### src/rtl/div_nr_32_pkg.sv
// Shared definitions for the non-restoring divider: FSM state encoding and default width.
// Latency: n/a (declarations only).
// Backpressure: n/a.
package div_nr_32_pkg;

    localparam int DEFAULT_WIDTH = 32;

    // IDLE -> PREP -> ITER (xWIDTH) -> FIX -> DONE -> IDLE
    typedef enum logic [2:0] {
        ST_IDLE = 3'd0,
        ST_PREP = 3'd1,
        ST_ITER = 3'd2,
        ST_FIX  = 3'd3,
        ST_DONE = 3'd4
    } div_state_t;

endpackage

### src/rtl/div_nr_32_addsub.sv
// Combinational N-bit ripple add/subtract: y = sub ? a - b : a + b (two's complement).
// Latency: 0 cycles (pure combinational).
// Backpressure: none.
//
// Ports:
//   a, b : N-bit operands
//   sub  : 1 selects a - b (b inverted, carry-in 1); 0 selects a + b
//   y    : N-bit result, carry-out discarded (callers size N so the true result fits)
module addsub_nr #(
    parameter int N = 33
) (
    input  logic [N-1:0] a,
    input  logic [N-1:0] b,
    input  logic         sub,
    output logic [N-1:0] y
);

    logic [N-1:0] bx;
    logic [N-1:0] c;

    assign bx   = b ^ {N{sub}};
    assign c[0] = sub;

    // One full-adder cell per bit; the carry out of the top cell is never needed.
    for (genvar i = 0; i < N; i++) begin : g_fa
        assign y[i] = a[i] ^ bx[i] ^ c[i];
        if (i < N - 1) begin : g_carry
            assign c[i+1] = (a[i] & bx[i]) | (c[i] & (a[i] ^ bx[i]));
        end
    end

endmodule

### src/rtl/div_nr_32.sv
// Multi-cycle signed/unsigned non-restoring divider, one quotient bit per clock.
// Latency: start accepted at edge k -> done high after edge k+WIDTH+2; divide-by-zero after edge k+2.
// Backpressure: start only sampled in IDLE; ignored while busy or during the done cycle.
//
// Ports:
//   clock, clear            : clock and asynchronous active-high reset
//   start, dividend, divisor: request and operands, captured on the accepting edge
//   busy                    : high in PREP, ITER and FIX
//   done                    : one-cycle pulse; quotient/remainder/div_by_zero valid from then on
//   quotient, remainder     : registered results, held until the next done
//   div_by_zero             : registered flag, held until the next done
module div_nr_32
    import div_nr_32_pkg::*;
#(
    parameter int WIDTH  = DEFAULT_WIDTH,
    parameter bit SIGNED = 1'b1
) (
    input  logic             clock,
    input  logic             clear,
    input  logic             start,
    input  logic [WIDTH-1:0] dividend,
    input  logic [WIDTH-1:0] divisor,
    output logic             busy,
    output logic             done,
    output logic [WIDTH-1:0] quotient,
    output logic [WIDTH-1:0] remainder,
    output logic             div_by_zero
);

    localparam int            CW        = $clog2(WIDTH) + 1;
    localparam logic [CW-1:0] LAST_STEP = CW'(WIDTH - 1);

    div_state_t       state;
    logic [WIDTH-1:0] a_q;       // raw dividend as captured
    logic [WIDTH-1:0] b_q;       // raw divisor as captured
    logic [WIDTH-1:0] q_r;       // dividend magnitude shifting out, quotient bits shifting in
    logic [WIDTH:0]   p_r;       // signed partial remainder, one guard bit
    logic [WIDTH:0]   d_r;       // divisor magnitude, zero-extended
    logic [CW-1:0]    count;
    logic             sign_q;
    logic             sign_r;
    logic             dz_r;

    // Operand magnitudes. -x of the most negative value wraps to itself, which is the
    // correct unsigned magnitude 2^(WIDTH-1).
    logic             a_neg;
    logic             b_neg;
    logic [WIDTH-1:0] a_abs;
    logic [WIDTH-1:0] b_abs;

    assign a_neg = SIGNED & a_q[WIDTH-1];
    assign b_neg = SIGNED & b_q[WIDTH-1];
    assign a_abs = a_neg ? -a_q : a_q;
    assign b_abs = b_neg ? -b_q : b_q;

    // One adder serves both the iteration step (on the shifted remainder) and the final
    // correction in FIX (on the unshifted remainder, always an add).
    logic [WIDTH:0] p_sh;
    logic [WIDTH:0] as_a;
    logic [WIDTH:0] as_y;
    logic           as_sub;

    assign p_sh   = {p_r[WIDTH-1:0], q_r[WIDTH-1]};
    assign as_a   = (state == ST_FIX) ? p_r : p_sh;
    assign as_sub = (state == ST_ITER) & ~p_r[WIDTH];

    addsub_nr #(
        .N (WIDTH + 1)
    ) u_addsub (
        .a   (as_a),
        .b   (d_r),
        .sub (as_sub),
        .y   (as_y)
    );

    // Result shaping in FIX: restore a negative remainder, then apply signs.
    logic [WIDTH-1:0] r_mag;
    logic [WIDTH-1:0] q_res;
    logic [WIDTH-1:0] r_res;

    assign r_mag = p_r[WIDTH] ? as_y[WIDTH-1:0] : p_r[WIDTH-1:0];
    assign q_res = sign_q ? -q_r : q_r;
    assign r_res = sign_r ? -r_mag : r_mag;

    always_ff @(posedge clock or posedge clear) begin
        if (clear) begin
            state       <= ST_IDLE;
            a_q         <= '0;
            b_q         <= '0;
            q_r         <= '0;
            p_r         <= '0;
            d_r         <= '0;
            count       <= '0;
            sign_q      <= 1'b0;
            sign_r      <= 1'b0;
            dz_r        <= 1'b0;
            busy        <= 1'b0;
            done        <= 1'b0;
            quotient    <= '0;
            remainder   <= '0;
            div_by_zero <= 1'b0;
        end else begin
            busy <= 1'b0;
            done <= 1'b0;
            case (state)
                ST_IDLE: begin
                    if (start) begin
                        a_q   <= dividend;
                        b_q   <= divisor;
                        busy  <= 1'b1;
                        state <= ST_PREP;
                    end
                end
                ST_PREP: begin
                    sign_q <= a_neg ^ b_neg;
                    sign_r <= a_neg;
                    q_r    <= a_abs;
                    d_r    <= {1'b0, b_abs};
                    p_r    <= '0;
                    count  <= '0;
                    dz_r   <= (b_q == '0);
                    busy   <= 1'b1;
                    // A zero divisor skips the iterations; FIX still registers the
                    // outputs so every result leaves through the same output stage.
                    state  <= (b_q == '0) ? ST_FIX : ST_ITER;
                end
                ST_ITER: begin
                    p_r   <= as_y;
                    q_r   <= {q_r[WIDTH-2:0], ~as_y[WIDTH]};
                    count <= count + CW'(1);
                    busy  <= 1'b1;
                    if (count == LAST_STEP) begin
                        state <= ST_FIX;
                    end
                end
                ST_FIX: begin
                    if (dz_r) begin
                        quotient    <= '1;
                        remainder   <= a_q;
                        div_by_zero <= 1'b1;
                    end else begin
                        quotient    <= q_res;
                        remainder   <= r_res;
                        div_by_zero <= 1'b0;
                    end
                    done  <= 1'b1;
                    state <= ST_DONE;
                end
                ST_DONE: begin
                    state <= ST_IDLE;
                end
                default: begin
                    state <= ST_IDLE;
                end
            endcase
        end
    end

endmodule

### config.mk
export PLATFORM = asap7
export DESIGN_NAME = div_nr_32
export DESIGN_NICKNAME = d
export VERILOG_FILES = /design/src/rtl/div_nr_32_pkg.sv /design/src/rtl/div_nr_32_addsub.sv /design/src/rtl/div_nr_32.sv
export SDC_FILE = /design/constraint.sdc
export NUM_CORES = 1
export LEC_CHECK = 0
export ABC_AREA = 1
export BUFFER_PORTS_ARGS = -buffer_cell BUFx4_ASAP7_75t_R
export CAP_MARGIN = 10
export CORE_MARGIN = 2.5
export CORE_UTILIZATION = 35
export CORNER = BC
export DETAILED_ROUTE_END_ITERATION = 6
export PLACE_DENSITY_LB_ADDON = 0.3
export REMOVE_ABC_BUFFERS = 1
export SLEW_MARGIN = 10
export SYNTH_ARGS = -nofsm -noshare
export SYNTH_HDL_FRONTEND = slang
export SYNTH_HIERARCHICAL = 1
export SYNTH_MINIMUM_KEEP_SIZE = 0
export SYNTH_SLANG_ARGS = --single-unit
### constraint.sdc
# times in ps, capacitances in fF
create_clock -name clock -period 3010 [get_ports clock]
set_input_delay 451.5 -clock clock [delete_from_list [all_inputs] [get_ports clock]]
set_output_delay 451.5 -clock clock [all_outputs]
set_load 2 [all_outputs]
* Word level (Yosys, flattened, before mapping) *
Cells that the tools add are included.

cells by class
  reduce and logical (&&, ||, !) cells = 6
  add/sub/neg operators = 5
  equality and inequality tests = 6
  bitwise gates (word level) = 167
  multiplexer cells = 19

operators with widths
  operator               number
  $mux W32               7
  $neg A32 Y32           4
  $xor A1 B1 Y1          67
  $pmux W33 S2           1
  $and A1 B1 Y1          65
  $pmux W32 S2           1
  $mux W33               1
  $xor A32 B33 Y33       1
  $logic_not A32 Y1      1
  $or A1 B1 Y1           32
  $pmux W3 S4            1
  $pmux W6 S2            1
  $add A6 B1 Y6 const B  1
  $eq A3 B2 Y1 const B   2
  $eq A6 B5 Y1 const B   1
  $mux W3                2
  $mux W1                4
  $reduce_and A2 Y1      2
  $eq A3 B1 Y1 const B   1
  $logic_not A3 Y1       1
  $ne A2 B1 Y1 const B   1
  $ne A2 B2 Y1 const B   1
  $not A1 Y1             2
  $pmux W1 S2            1
  2 further kinds        2

word-level totals
  bits in registers = 240
  input port bits = 67
  word-level logic and storage cells = 218
  output and inout port bits = 67

* Logic depth before layout (Yosys ltp) *
Gate-level depths: netlist (run 1).

  word-level depth = 71
  mapped depth = 75
  depth with buffers taken out = 73

* Hierarchy *
Netlist (run 1), hierarchy kept.

by module, submodules not included
  module     area an instance (µm²)  seq. area each (µm²)  cells an instance  times used
  div_nr_32  235.554                 90.979                1,820              1
  addsub_nr  16.300                  0.000                 133                1

* Least setup slack after synthesis (run 1) *
No wires, ideal clock.

  path kind = flip-flop to flip-flop
  start point = register p_r[32]
  end point = register p_r[32]
  data arrival time = 1,175.1 ps
  period minus slack after synthesis = 1,189.8 ps
  setup slack = 1,820.2 ps
  data required time = 2,995.2 ps
  buffers on the path = 4
  library setup time = 14.8 ps
  cell stages (with the launch flop) = 72
  path through = DFFASRHQNx1 -> BUFx12f -> BUFx12f -> BUFx3 -> INVx1 -> NOR2x1 -> BUFx12f -> XNOR2x2 -> FAx1 -> FAx1 -> INVx1 -> FAx1 -> INVx1 -> FAx1 -> INVx1 -> FAx1 -> INVx1 -> FAx1 -> [36 not listed] -> INVx1 -> FAx1 -> INVx1 -> FAx1 -> INVx1 -> FAx1 -> INVx1 -> FAx1 -> INVx1 -> FAx1 -> INVx1 -> FAx1 -> INVx1 -> FAx1 -> XOR2x2 -> XOR2x1 -> AND3x1 -> AO21x1

between the ends
  cells in the longest elaborated chain, start to end = 70
  elaborated cells between the ends (all ways) = 135
  classes of those cells = mux (2); bitwise (133)

ends and longest elaborated chain
  element                 line                    text
  from (decl)             div_nr_32.sv:37         logic [WIDTH:0] p_r;
  from (signal assigned)  div_nr_32.sv:128        p_r <= as_y;
  $not A1 Y1 (*)          div_nr_32.sv:65         assign as_sub = (state == ST_ITER) & ~p_r[WIDTH];
  $and A1 B1 Y1 (*)       div_nr_32.sv:65
  via as_sub              div_nr_32.sv:61         logic as_sub;
  $xor A32 B33 Y33        div_nr_32_addsub.sv:21  assign bx = b ^ {N{sub}};
  $xor A1 B1 Y1           div_nr_32_addsub.sv:28  assign c[i+1] = (a[i] & bx[i]) | (c[i] & (a[i] ^ bx[i]));
  $and A1 B1 Y1           div_nr_32_addsub.sv:28
  $or A1 B1 Y1            div_nr_32_addsub.sv:28
  $and A1 B1 Y1           div_nr_32_addsub.sv:28
  [56 not listed]         -
  $or A1 B1 Y1            div_nr_32_addsub.sv:28
  $and A1 B1 Y1           div_nr_32_addsub.sv:28
  $or A1 B1 Y1            div_nr_32_addsub.sv:28
  $and A1 B1 Y1           div_nr_32_addsub.sv:28
  $or A1 B1 Y1            div_nr_32_addsub.sv:28
  $xor A1 B1 Y1 (*)       div_nr_32_addsub.sv:26  assign y[i] = a[i] ^ bx[i] ^ c[i];
  via as_y[32]            div_nr_32.sv:60         logic [WIDTH:0] as_y;
  $pmux W33 S2 (*)        div_nr_32.sv:105        case (state)

Mark *: on every way through the listed nets, which the timed path passes. The rest lies on a longest branch.
A chain may end at the register's enable or synchronous reset.

* Worst setup path after layout (run 1) *
  start point = register state[0]
  end point = register remainder[31]

between the ends
  elaborated cells between the ends (all ways) = 166
  classes of those cells = add/sub (1); eq/ne (2); mux (4); bitwise (159)

RTL lines
  element                 line                    text
  from (decl)             div_nr_32.sv:33         div_state_t state;
  from (signal assigned)  div_nr_32.sv:125        state <= (b_q == '0) ? ST_FIX : ST_ITER;
  $eq A3 B2 Y1 (*)        div_nr_32.sv:65
  $and A1 B1 Y1 (*)       div_nr_32.sv:65
  via as_sub              div_nr_32.sv:61
  $xor A32 B33 Y33        div_nr_32_addsub.sv:21
  $xor A1 B1 Y1           div_nr_32_addsub.sv:28
  $and A1 B1 Y1           div_nr_32_addsub.sv:28
  $or A1 B1 Y1            div_nr_32_addsub.sv:28
  $and A1 B1 Y1           div_nr_32_addsub.sv:28
  [55 not listed]         -
  $and A1 B1 Y1           div_nr_32_addsub.sv:28
  $or A1 B1 Y1            div_nr_32_addsub.sv:28
  $xor A1 B1 Y1 (*)       div_nr_32_addsub.sv:26
  via as_y[30]            div_nr_32.sv:60
  $mux W32 (*)            div_nr_32.sv:81         assign r_mag = p_r[WIDTH] ? as_y[WIDTH-1:0] : p_r[WIDTH-1:0];
  $neg A32 Y32 (*)        div_nr_32.sv:83         assign r_res = sign_r ? -r_mag : r_mag;
  $mux W32 (*)            div_nr_32.sv:83
  $mux W32 (*)            div_nr_32.sv:137        if (dz_r) begin
  to (signal assigned)    div_nr_32.sv:139        remainder <= a_q;
  to (signal assigned)    div_nr_32.sv:143        remainder <= r_res;
  to (decl)               div_nr_32.sv:26         output logic [WIDTH-1:0] remainder,

Marks and branches as above.

==> results of run 1 <==
## final cells by class
cell class | instances | area share
multi-input combinational | 1268 | 0.485
sequential | 240 | 0.323
inverter | 341 | 0.0532
timing repair buffer | 146 | 0.0526
tie | 241 | 0.0374
tap | 246 | 0.0254
clock buffer | 25 | 0.0229
clock inverter | 2 | 0.000569
## worst paths after layout
check                       startpoint             to  slack [ps]  depth (start not counted)
max                           state[0]  remainder[31]        1621                         69
min                        quotient[9]    quotient[9]          40                          1
max reg2reg                   state[0]  remainder[31]        1621                         69
min reg2reg                quotient[9]    quotient[9]          40                          1
max in group asynchronous        clear         q_r[2]        2420                          3
min in group asynchronous        clear   quotient[27]         419                          2
## through the flow
| stage | instances | hold slack (ps) | total power, uW | util | setup slack, ps |
|---|---|---|---|---|---|
| finish | 2509 | 40.1 | 1100 | 0.398 | 1621 |
| global route | 2509 | 41.3 | 1140 | 0.398 | 1537 |
| CTS | 2509 | 40.1 | 1100 | 0.398 | 1627 |
| detailed placement | 2482 | 39.9 | 995 | 0.388 | 1636 |
| global placement | 2482 | 39.8 | 989 | 0.388 | 1639 |
| floorplan | 2090 | 38.3 | 902 | - | 1355 |
## per-layer routing
layer	vias to the layer above	part of all wire	wire length [um]	global-route usage
M4	76	0.10	607	0.0203
M3	894	0.49	2960	0.145
M1	6488	-	-	-
M5	0	0.023	137	0.0104
M7	-	0	0	0
M6	0	0	0	0
M2	9928	0.38	2290	0.163
## where the power goes
group          total, uW  internal, uW  switching (uW)
sequential           260           200            60.5
clock                106          59.9            45.6
combinational        734           317             417
total               1100           576             523
## placed cells by master, fill, tap and decap left out, types with 48 or more instances in the layout
| cell type | n |
|---|---|
| AND3x1 | 81 |
| AO21x1 | 166 |
| BUFx4 | 133 |
| DFFASRHQNx1 | 240 |
| NOR2x1 | 198 |
| XOR2x2 | 66 |
| AOI21x1 | 54 |
| AO32x1 | 48 |
| TIEHIx1 | 240 |
| NAND2x1 | 223 |
| AND2x2 | 56 |
| INVx1 | 337 |
| OAI21x1 | 115 |
## cells in the mapped netlist, types with 2 or more instances
master,n
AND2x2,56
AND3x1,82
AND4x1,13
AO21x1,166
AO21x2,2
AO221x1,7
AO22x1,13
AO32x1,48
AOI21x1,54
AOI22x1,47
BUFx12f,7
BUFx2,84
BUFx3,5
BUFx6f,3
DFFASRHQNx1,240
FAx1,31
INVx1,339
INVx2,2
NAND2x1,224
NAND2x2,13
NAND3x1,11
NOR2x1,200
NOR2x2,4
NOR3x1,6
OA21x2,38
OA22x2,5
OAI21x1,115
OR2x2,13
OR4x1,6
OR5x1,2
XNOR2x2,7
XOR2x1,34
XOR2x2,66
## worst max-delay path: cells and delay by family, from the launching register on
kind | cells | cell delay, ps
AOI/OAI and AO/OA | 4 | 41
xor gates and xnor gates | 1 | 40
adders and majority gates | 28 | 536
buffers and inverters | 29 | 433
DFF | 1 | 52
and+or+nand+nor | 7 | 217
## flip-flops by register name, summed over array words and instances (netlist names), 6 cells and up
| register | count |
|---|---|
| b_q | 32 |
| count | 6 |
| p_r | 33 |
| a_q | 32 |
| d_r | 32 |
| remainder | 32 |
| q_r | 32 |
| quotient | 32 |
## cell families (layout without fill, tap and decap cells)
| logic type | count (synthesis) | count (layout) | share of synthesized area |
|---|---|---|---|
| and+or+nand+nor | 632 | 632 | 0.230 |
| other | 2 | 241 | 0.000347 |
| buffers and inverters | 443 | 514 | 0.0961 |
| DFF | 240 | 240 | 0.361 |
| adders and majority gates | 31 | 31 | 0.0251 |
| xor gates and xnor gates | 108 | 108 | 0.0708 |
| AOI/OAI and AO/OA | 497 | 497 | 0.217 |
==> run_results.csv, run 1 <==
group,metric,value,unit
timing,setup_viol,0,
clock_tree,cts_num_sinks,240,
detailed_routing,first_pass_iters,4,
worst_setup_path,required,3059,ps
finish,antenna_cells,0,
worst_setup_path,end_kind,"flop",
grt,grt_pass1_vias,15824,
timing,max_freq,0.720,GHz
clock_tree,post-cts-setup-buffer-count,0,
flow_run,maxCapViolations,0,
die,io_pins,134,
timing,slew-limit-headroom,0.0571,
logic_synthesis,synth_ff_type,"DFFASRHQNx1",
clock_tree,cts-buffers-inserted,16,
logic_synthesis,ys_seq_area_frac,0.361,
clock_tree,insertion_delay,67,ps
detailed_routing,vias,17386,
detailed_routing,drc,0,
finish,drive_gt1_frac,0.170,
logic_synthesis,synthArstFlopShare,1.00,
grt,grt_usage,0.0699,
worst_setup_path,cp_max_fo,48,
worst_setup_path,slowest_delay,76,ps
timing,skew,6.98,ps
finish,multi_input_area,137,um^2
logic_synthesis,yosysTopAreaCell,"DFFASRHQNx1",
placement,placed_cell_area,275,um^2
worst_setup_path,worstSetupStartpointType,"flop",
finish,nets,2352,
clock_tree,cts_hold_buf,0,
timing,tightest_slew,302,ps
timing,post-route-min-period,1389,ps
finish,fill_cells,3524,
die,dieArea,1010,um^2
die,placementRows,98,
clock_tree,cts_tree,"done",
logic_synthesis,synth.distinct_cells,43,
clock_tree,htree_num_levels,1,
finish,area_delta_synth_final,11.9,%
pwr,vdd_drop_max,0.00111,V
clock_tree,cts_resized,0,
die,start_util,0.355,
finish,regArea,91.0,um^2
detailed_routing,avgViaCountPerCell,6.93,
finish,design_area,282,um^2
clock_tree,root_buffer,"BUFx8",
logic_synthesis,ys_ff_latch,240,
timing,drv_slew,0,
logic_synthesis,synth_cells,1953,
die,die_w,31.8,um
die,core_area,709,um^2
timing,rsz0062_at_grt,"no",
placement,place.gp.congestion,0.562,
grt,grt_max_degree,121,
grt,grt_pass1_wl,9070,um
timing,hold_violations,0,
worst_setup_path,path_class,"flop to flop",
timing,tns,0,ps
worst_setup_path,cpMaxStageDelayCell,"NAND2x1",
detailed_routing,route.final.wire_length,6000,um
clock_tree,cts_buffer_depth,3,
clock_tree,clk_pin_slew_worst_paths,14,ps
placement,port-buffer-count,133,
logic_synthesis,synth_area_leaders,"DFFASRHQNx1, NAND2x1, NOR2x1",
pwr,p_leak,0.143,uW
die,die_h,31.8,um
grt,grt_overflow,0,
worst_setup_path,crit_arrival,1438,ps
run_status,outcome,"complete, no violations",
placement,dp_hpwl,4690,um
detailed_routing,drt_iter0_markers,303,
detailed_routing,antenna_left,0,
logic_synthesis,synth_top_area_frac,0.361,
timing,min_period_over_period,0.461,
detailed_routing,wl_per_cell,2.39,um
logic_synthesis,yosys_warnings,33,
logic_synthesis,synth.avg_cell_area,0.129,um^2
pwr,power-per-cell-area,3900,nW/um^2
logic_synthesis,synth_area,252,um^2
worst_hold_path,hold_class,"flop to flop",
(Power assumes the default switching activity.)
==> run 2: changes to the inputs <==
--- a/config.mk
+++ b/config.mk
@@ -5,7 +5,7 @@
 export SDC_FILE = /design/constraint.sdc
 export NUM_CORES = 1
 export LEC_CHECK = 0
-export ABC_AREA = 1
+export ABC_AREA = 0
 export BUFFER_PORTS_ARGS = -buffer_cell BUFx4_ASAP7_75t_R
 export CAP_MARGIN = 10
 export CORE_MARGIN = 2.5
==> constraint.sdc (replaced) <==
# times in ps, capacitances in fF
create_clock -name clock -period 1334 [get_ports clock]
set_input_delay 200.1 -clock clock [delete_from_list [all_inputs] [get_ports clock]]
set_output_delay 200.1 -clock clock [all_outputs]
set_load 2 [all_outputs]
==> run_results.csv, run 2 <==
group,metric,value,unit
worst_setup_path,rr_endpoint,"remainder[30]",
timing,tightest_slew,261,ps
worst_hold_path,holdPathEnd,"quotient[7]",
grt,grt_max_degree,124,
timing,holdWs,38.5,ps
worst_setup_path,crit_arrival,1292,ps
clock_tree,cts_resized,0,
clock_tree,cts_num_sinks,240,
finish,layoutNonFillerInstCount,2223,
pwr,clkPwrFrac,0.099,
detailed_routing,wl_per_cell,2.37,um
finish,nets,2073,
die,dieArea,955,um^2
timing,max_freq,0.806,GHz
timing,min_period_over_period,0.930,
timing,post-route-min-period,1241,ps
worst_setup_path,cpMaxStageDelayCell,"DFFASRHQNx1",
pwr,vdd_drop_max,0.00221,V
detailed_routing,antenna_left,0,
clock_tree,htree_num_levels,1,
die,start_util,0.354,
timing,slew-limit-headroom,0.185,
worst_setup_path,rrSetupSlack,93,ps
finish,largest_reg_flops,33,
die,die_h,30.9,um
pwr,combinationalPowerShare,0.628,
finish,fin_util,0.398,
logic_synthesis,synthTopCellsByCount,"DFFASRHQNx1, INVx1, AO21x1",
die,core_area,663,um^2
placement,placedCellCount,2195,
logic_synthesis,ys_ff_latch,240,
run_status,outcome,"complete, no violations",
flow_run,maxCapViolations,0,
timing,drv_slew,0,
finish,layout_common_cells,"DFFASRHQNx1, TIEHIx1, INVx1",
logic_synthesis,yosysTopAreaCell,"DFFASRHQNx1",
worst_hold_path,hold_path_depth,1,
placement,port-buffer-count,133,
detailed_routing,route.final.wire_length,5280,um
detailed_routing,drc,0,
clock_tree,root_buffer,"BUFx8",
detailed_routing,drt_iter0_markers,392,
worst_setup_path,required,1385,ps
logic_synthesis,synth_ff_type,"DFFASRHQNx1",
worst_setup_path,path_class,"flop to flop",
worst_setup_path,cp_max_fo,9,
logic_synthesis,synth_area,235,um^2
die,die_w,30.9,um
logic_synthesis,synth_cells,1696,
finish,antenna_cells,0,
logic_synthesis,synth.distinct_cells,46,
clock_tree,cts_hold_buf,0,
placement,place.gp.congestion,0.560,
die,placementRows,95,
clock_tree,cts_buffer_depth,3,
timing,setup_viol,0,
logic_synthesis,synth_top_area_frac,0.387,
logic_synthesis,synth.avg_cell_area,0.138,um^2
logic_synthesis,yosys_warnings,33,
logic_synthesis,synthArstFlopShare,1.00,
clock_tree,cts_tree,"done",
finish,area_delta_synth_final,12.4,%
clock_tree,cts-buffers-inserted,16,
logic_synthesis,ys_seq_area_frac,0.387,
grt,grt_pass1_vias,14111,
timing,rsz0062_at_grt,"no",
worst_setup_path,end_kind,"flop",
worst_hold_path,min_from,"quotient[7]",
worst_setup_path,crit_top_cell,"FAx1",
worst_setup_path,worstReg2RegStart,"state[1]",
die,io_pins,134,
finish,drive_gt1_frac,0.270,
clock_tree,clk_pin_slew_worst_paths,14,ps
detailed_routing,first_pass_iters,4,
timing,skew,7.29,ps
pwr,p_leak,0.142,uW
worst_setup_path,worstSetupStartpointType,"flop",
pwr,seqPwrFrac,0.273,
pwr,switching_power,1010,uW
pwr,swShare,0.427,
pwr,p_int,1350,uW
grt,grt_pass1_wl,8110,um
grt,grt_overflow,0,
worst_setup_path,slowest_delay,57,ps
detailed_routing,avgViaCountPerCell,7.14,
finish,top_register,"p_r",
placement,dp_hpwl,3860,um
grt,grt_usage,0.0644,
timing,hold_violations,0,
worst_hold_path,hold_class,"flop to flop",
detailed_routing,vias,15866,
worst_setup_path,r2r_cells,71,
clock_tree,insertion_delay,67,ps
clock_tree,post-cts-setup-buffer-count,0,
logic_synthesis,synth_area_leaders,"DFFASRHQNx1, AO21x1, OA21x2",
pwr,power-per-cell-area,8940,nW/um^2
## run 2: changes by cell type after synthesis, moves of 31 or more
cell     delta
AO32x1     -31
AOI21x1    -47
INVx1      -99
NAND2x1    -83
NOR2x1    -167
OA21x2     +95
OAI21x1    -82
OR3x1      +36
XNOR2x2    +46
## run 2: how the worst max path moves through the flow
stage	from	end	slack [ps]	cells after the start
final	state[1]	remainder[30]	93	71
after global routing	state[1]	remainder[30]	23	71
after CTS	state[1]	remainder[30]	89	71
after detailed placement	state[1]	remainder[30]	95	71
after global placement	state[1]	remainder[30]	98	71
after floorplan	state[2]	remainder[30]	-451	71
## run 2: routing by layer
metal,share of wire,GRT usage,wire (um),vias to the layer above
M1,-,-,-,5822
M2,0.40,0.156,2090,9076
M3,0.49,0.129,2570,868
M4,0.095,0.0180,499,98
M5,0.023,0.00977,123,2
M6,0,0,0,0
M7,0,0,0,-
## run 2: critical path: cells and delay by family (launching register included)
family	cells	cell delay (ps)
buffers and inverters	30	412
AND/OR/NAND/NOR	6	96
AO/OA/AOI/OAI	5	90
flip-flops	1	57
adder cells (fa/ha/maj)	30	563
## run 2: cells by family after synthesis
kind of cell / synth area share
adder cells (fa/ha/maj): 0.0269
other: 0.000372
buffers and inverters: 0.0885
AO/OA/AOI/OAI: 0.224
XOR/XNOR: 0.0926
AND/OR/NAND/NOR: 0.180
flip-flops: 0.387
## run 2: metrics by stage
step / total power, uW / TNS (ps) / area [um^2] / worst slack (ps)
CTS: 2370 / 0 / 264 / 88.6
detailed placement: 2130 / 0 / 257 / 95.1
global route: 2460 / 0 / 264 / 23.1
global placement: 2120 / 0 / 257 / 97.8
finish: 2360 / 0 / 264 / 93.1
floorplan: 1940 / -6965 / 235 / -451
## run 2: final cells by class
class                           instances  area (um^2)
Clock inverter                          3        0.744
Fill cell                            3278          400
Clock buffer                           25         6.21
Tap cell                              238         6.94
Inverter                              240         10.6
Sequential cell                       240         91.0
Multi-Input combinational cell       1090          123
Tie cell                              241         10.5
Timing Repair Buffer                  146         14.8
## run 2: power groups by stage
stage | combinational [uW] | clock, uW | sequential, uW
global placement | 1470 | 0 | 649
detailed placement | 1480 | 0 | 651
global route | 1560 | 245 | 656
finish | 1480 | 234 | 644
CTS | 1480 | 237 | 645
floorplan | 1300 | 0 | 632
==> run 3: changes to the inputs <==
--- a/config.mk
+++ b/config.mk
@@ -8,12 +8,12 @@
 export ABC_AREA = 0
 export BUFFER_PORTS_ARGS = -buffer_cell BUFx4_ASAP7_75t_R
 export CAP_MARGIN = 10
-export CORE_MARGIN = 2.5
 export CORE_UTILIZATION = 35
 export CORNER = BC
 export DETAILED_ROUTE_END_ITERATION = 6
 export PLACE_DENSITY_LB_ADDON = 0.3
 export REMOVE_ABC_BUFFERS = 1
+export SKIP_CTS_REPAIR_TIMING = 1
 export SLEW_MARGIN = 10
 export SYNTH_ARGS = -nofsm -noshare
 export SYNTH_HDL_FRONTEND = slang
==> run_results.csv, run 3 (synthesized netlist as in run 2, its figures left out) <==
group,metric,value,unit
clock_tree,clk_pin_slew_worst_paths,14,ps
worst_setup_path,required,1385,ps
detailed_routing,first_pass_iters,4,
timing,holdWs,38.4,ps
timing,max_freq,0.801,GHz
finish,fin_util,0.397,
pwr,vdd_drop_max,0.00241,V
detailed_routing,drc,0,
detailed_routing,wl_per_cell,2.24,um
worst_setup_path,crit_top_cell,"FAx1",
die,placementRows,95,
finish,top_register,"p_r",
grt,grt_overflow,0,
worst_setup_path,path_class,"flop to flop",
grt,grt_pass1_wl,7900,um
detailed_routing,vias,15756,
finish,fill_cells,3263,
die,die_w,27.9,um
timing,drv_slew,0,
pwr,swShare,0.428,
timing,skew,7.49,ps
die,die_h,27.9,um
clock_tree,cts-buffers-inserted,16,
die,dieArea,779,um^2
pwr,p_leak,0.141,uW
detailed_routing,route.m3.wl,2490,um
finish,largest_reg_flops,33,
die,start_util,0.354,
placement,place.gp.congestion,0.569,
clock_tree,htree_num_levels,1,
grt,grt_usage,0.0776,
placement,dp_slack,55.4,ps
detailed_routing,antenna_left,0,
flow_run,maxCapViolations,0,
pwr,clkPwrFrac,0.094,
detailed_routing,route.final.wire_length,4990,um
worst_setup_path,worstSetupStartpointType,"flop",
clock_tree,cts_tree,"done",
pwr,seqPwrFrac,0.272,
worst_hold_path,hold_class,"flop to flop",
worst_setup_path,rrSetupSlack,85,ps
timing,layout_setup_ws,84.9,ps
timing,rsz0062_at_grt,"no",
detailed_routing,wl_m2,1990,um
timing,slew-limit-headroom,0.0646,
finish,area_delta_synth_final,12.0,%
timing,post-route-min-period,1249,ps
finish,antenna_cells,0,
placement,dp_hpwl,3620,um
die,core_area,663,um^2
grt,grt_max_degree,128,
pwr,p_int,1340,uW
detailed_routing,avgViaCountPerCell,7.09,
run_status,outcome,"complete, no violations",
worst_setup_path,end_kind,"flop",
finish,nets,2076,
worst_setup_path,cp_max_fo,23,
clock_tree,root_buffer,"BUFx8",
worst_setup_path,cpMaxStageDelayCell,"DFFASRHQNx1",
pwr,power-per-cell-area,8890,nW/um^2
detailed_routing,drt_iter0_markers,358,
clock_tree,insertion_delay,67,ps
pwr,switching_power,1000,uW
worst_setup_path,slowest_delay,58,ps
finish,drive_gt1_frac,0.270,
clock_tree,cts_num_sinks,240,
die,io_pins,134,
timing,hold_violations,0,
timing,min_period_over_period,0.936,
worst_setup_path,crit_arrival,1300,ps
timing,tightest_slew,299,ps
detailed_routing,wl_m4,386,um
grt,grt_pass1_vias,14559,
finish,layout_common_cells,"DFFASRHQNx1, TIEHIx1, INVx1",
pwr,combinationalPowerShare,0.634,
clock_tree,cts_buffer_depth,3,
timing,setup_viol,0,
placement,port-buffer-count,133,
## run 3: path summary, 6_finish.rpt
| kind | from | endpoint | cells after the start |
|---|---|---|---|
| max | state[1] | remainder[30] | 71 |
| min | quotient[23] | quotient[23] | 1 |
| max reg2reg | state[1] | remainder[30] | 71 |
| min reg2reg | quotient[23] | quotient[23] | 1 |
| max in group asynchronous | clear | q_r[14] | 3 |
| min in group asynchronous | clear | b_q[2] | 2 |
## run 3: cell type report
| class | count | area (um^2) | area share |
|---|---|---|---|
| Tie cell | 241 | 10.5 | 0.0401 |
| Tap cell | 238 | 6.94 | 0.0264 |
| Clock inverter | 5 | 0.525 | 0.00199 |
| Sequential cell | 240 | 91.0 | 0.346 |
| Inverter | 240 | 10.6 | 0.0402 |
| Multi-Input combinational cell | 1090 | 123 | 0.468 |
| Clock buffer | 20 | 5.44 | 0.0207 |
| Timing Repair Buffer | 149 | 15.1 | 0.0573 |
## run 3: power by group through the flow
stage	Combinational, uW	Clock [uW]	Sequential (uW)
after floorplan	1300	0	632
after global placement	1470	0	643
after detailed placement	1480	0	644
after CTS	1480	223	639
after global routing	1560	230	650
final	1480	219	638
## run 3: stage by stage
step / std cells / power (uW) / cell area (um^2) / setup TNS (ps)
2_1_floorplan: 1811 / 1940 / 235 / -6965
3_3_place_gp: 2196 / 2110 / 257 / 0
3_5_place_dp: 2196 / 2120 / 257 / 0
4_1_cts: 2221 / 2340 / 263 / 0
5_1_grt: 2223 / 2440 / 263 / 0
6_report: 2223 / 2340 / 263 / 0
## run 3: critical path, delay by kind of cell (launching register included)
family | cells | cell delay [ps]
simple gates | 6 | 100
fa+ha+maj | 30 | 561
flops | 1 | 58
buf+inv | 30 | 414
compound gates | 5 | 89
## run 3: routing by layer
layer | GRT usage | part of all wire | vias to the layer above
M7 | 0 | 0 | -
M6 | 0 | 0 | 0
M5 | 0.0112 | 0.023 | 0
M4 | 0.0163 | 0.077 | 88
M3 | 0.161 | 0.50 | 748
M2 | 0.189 | 0.40 | 9109
M1 | - | - | 5811
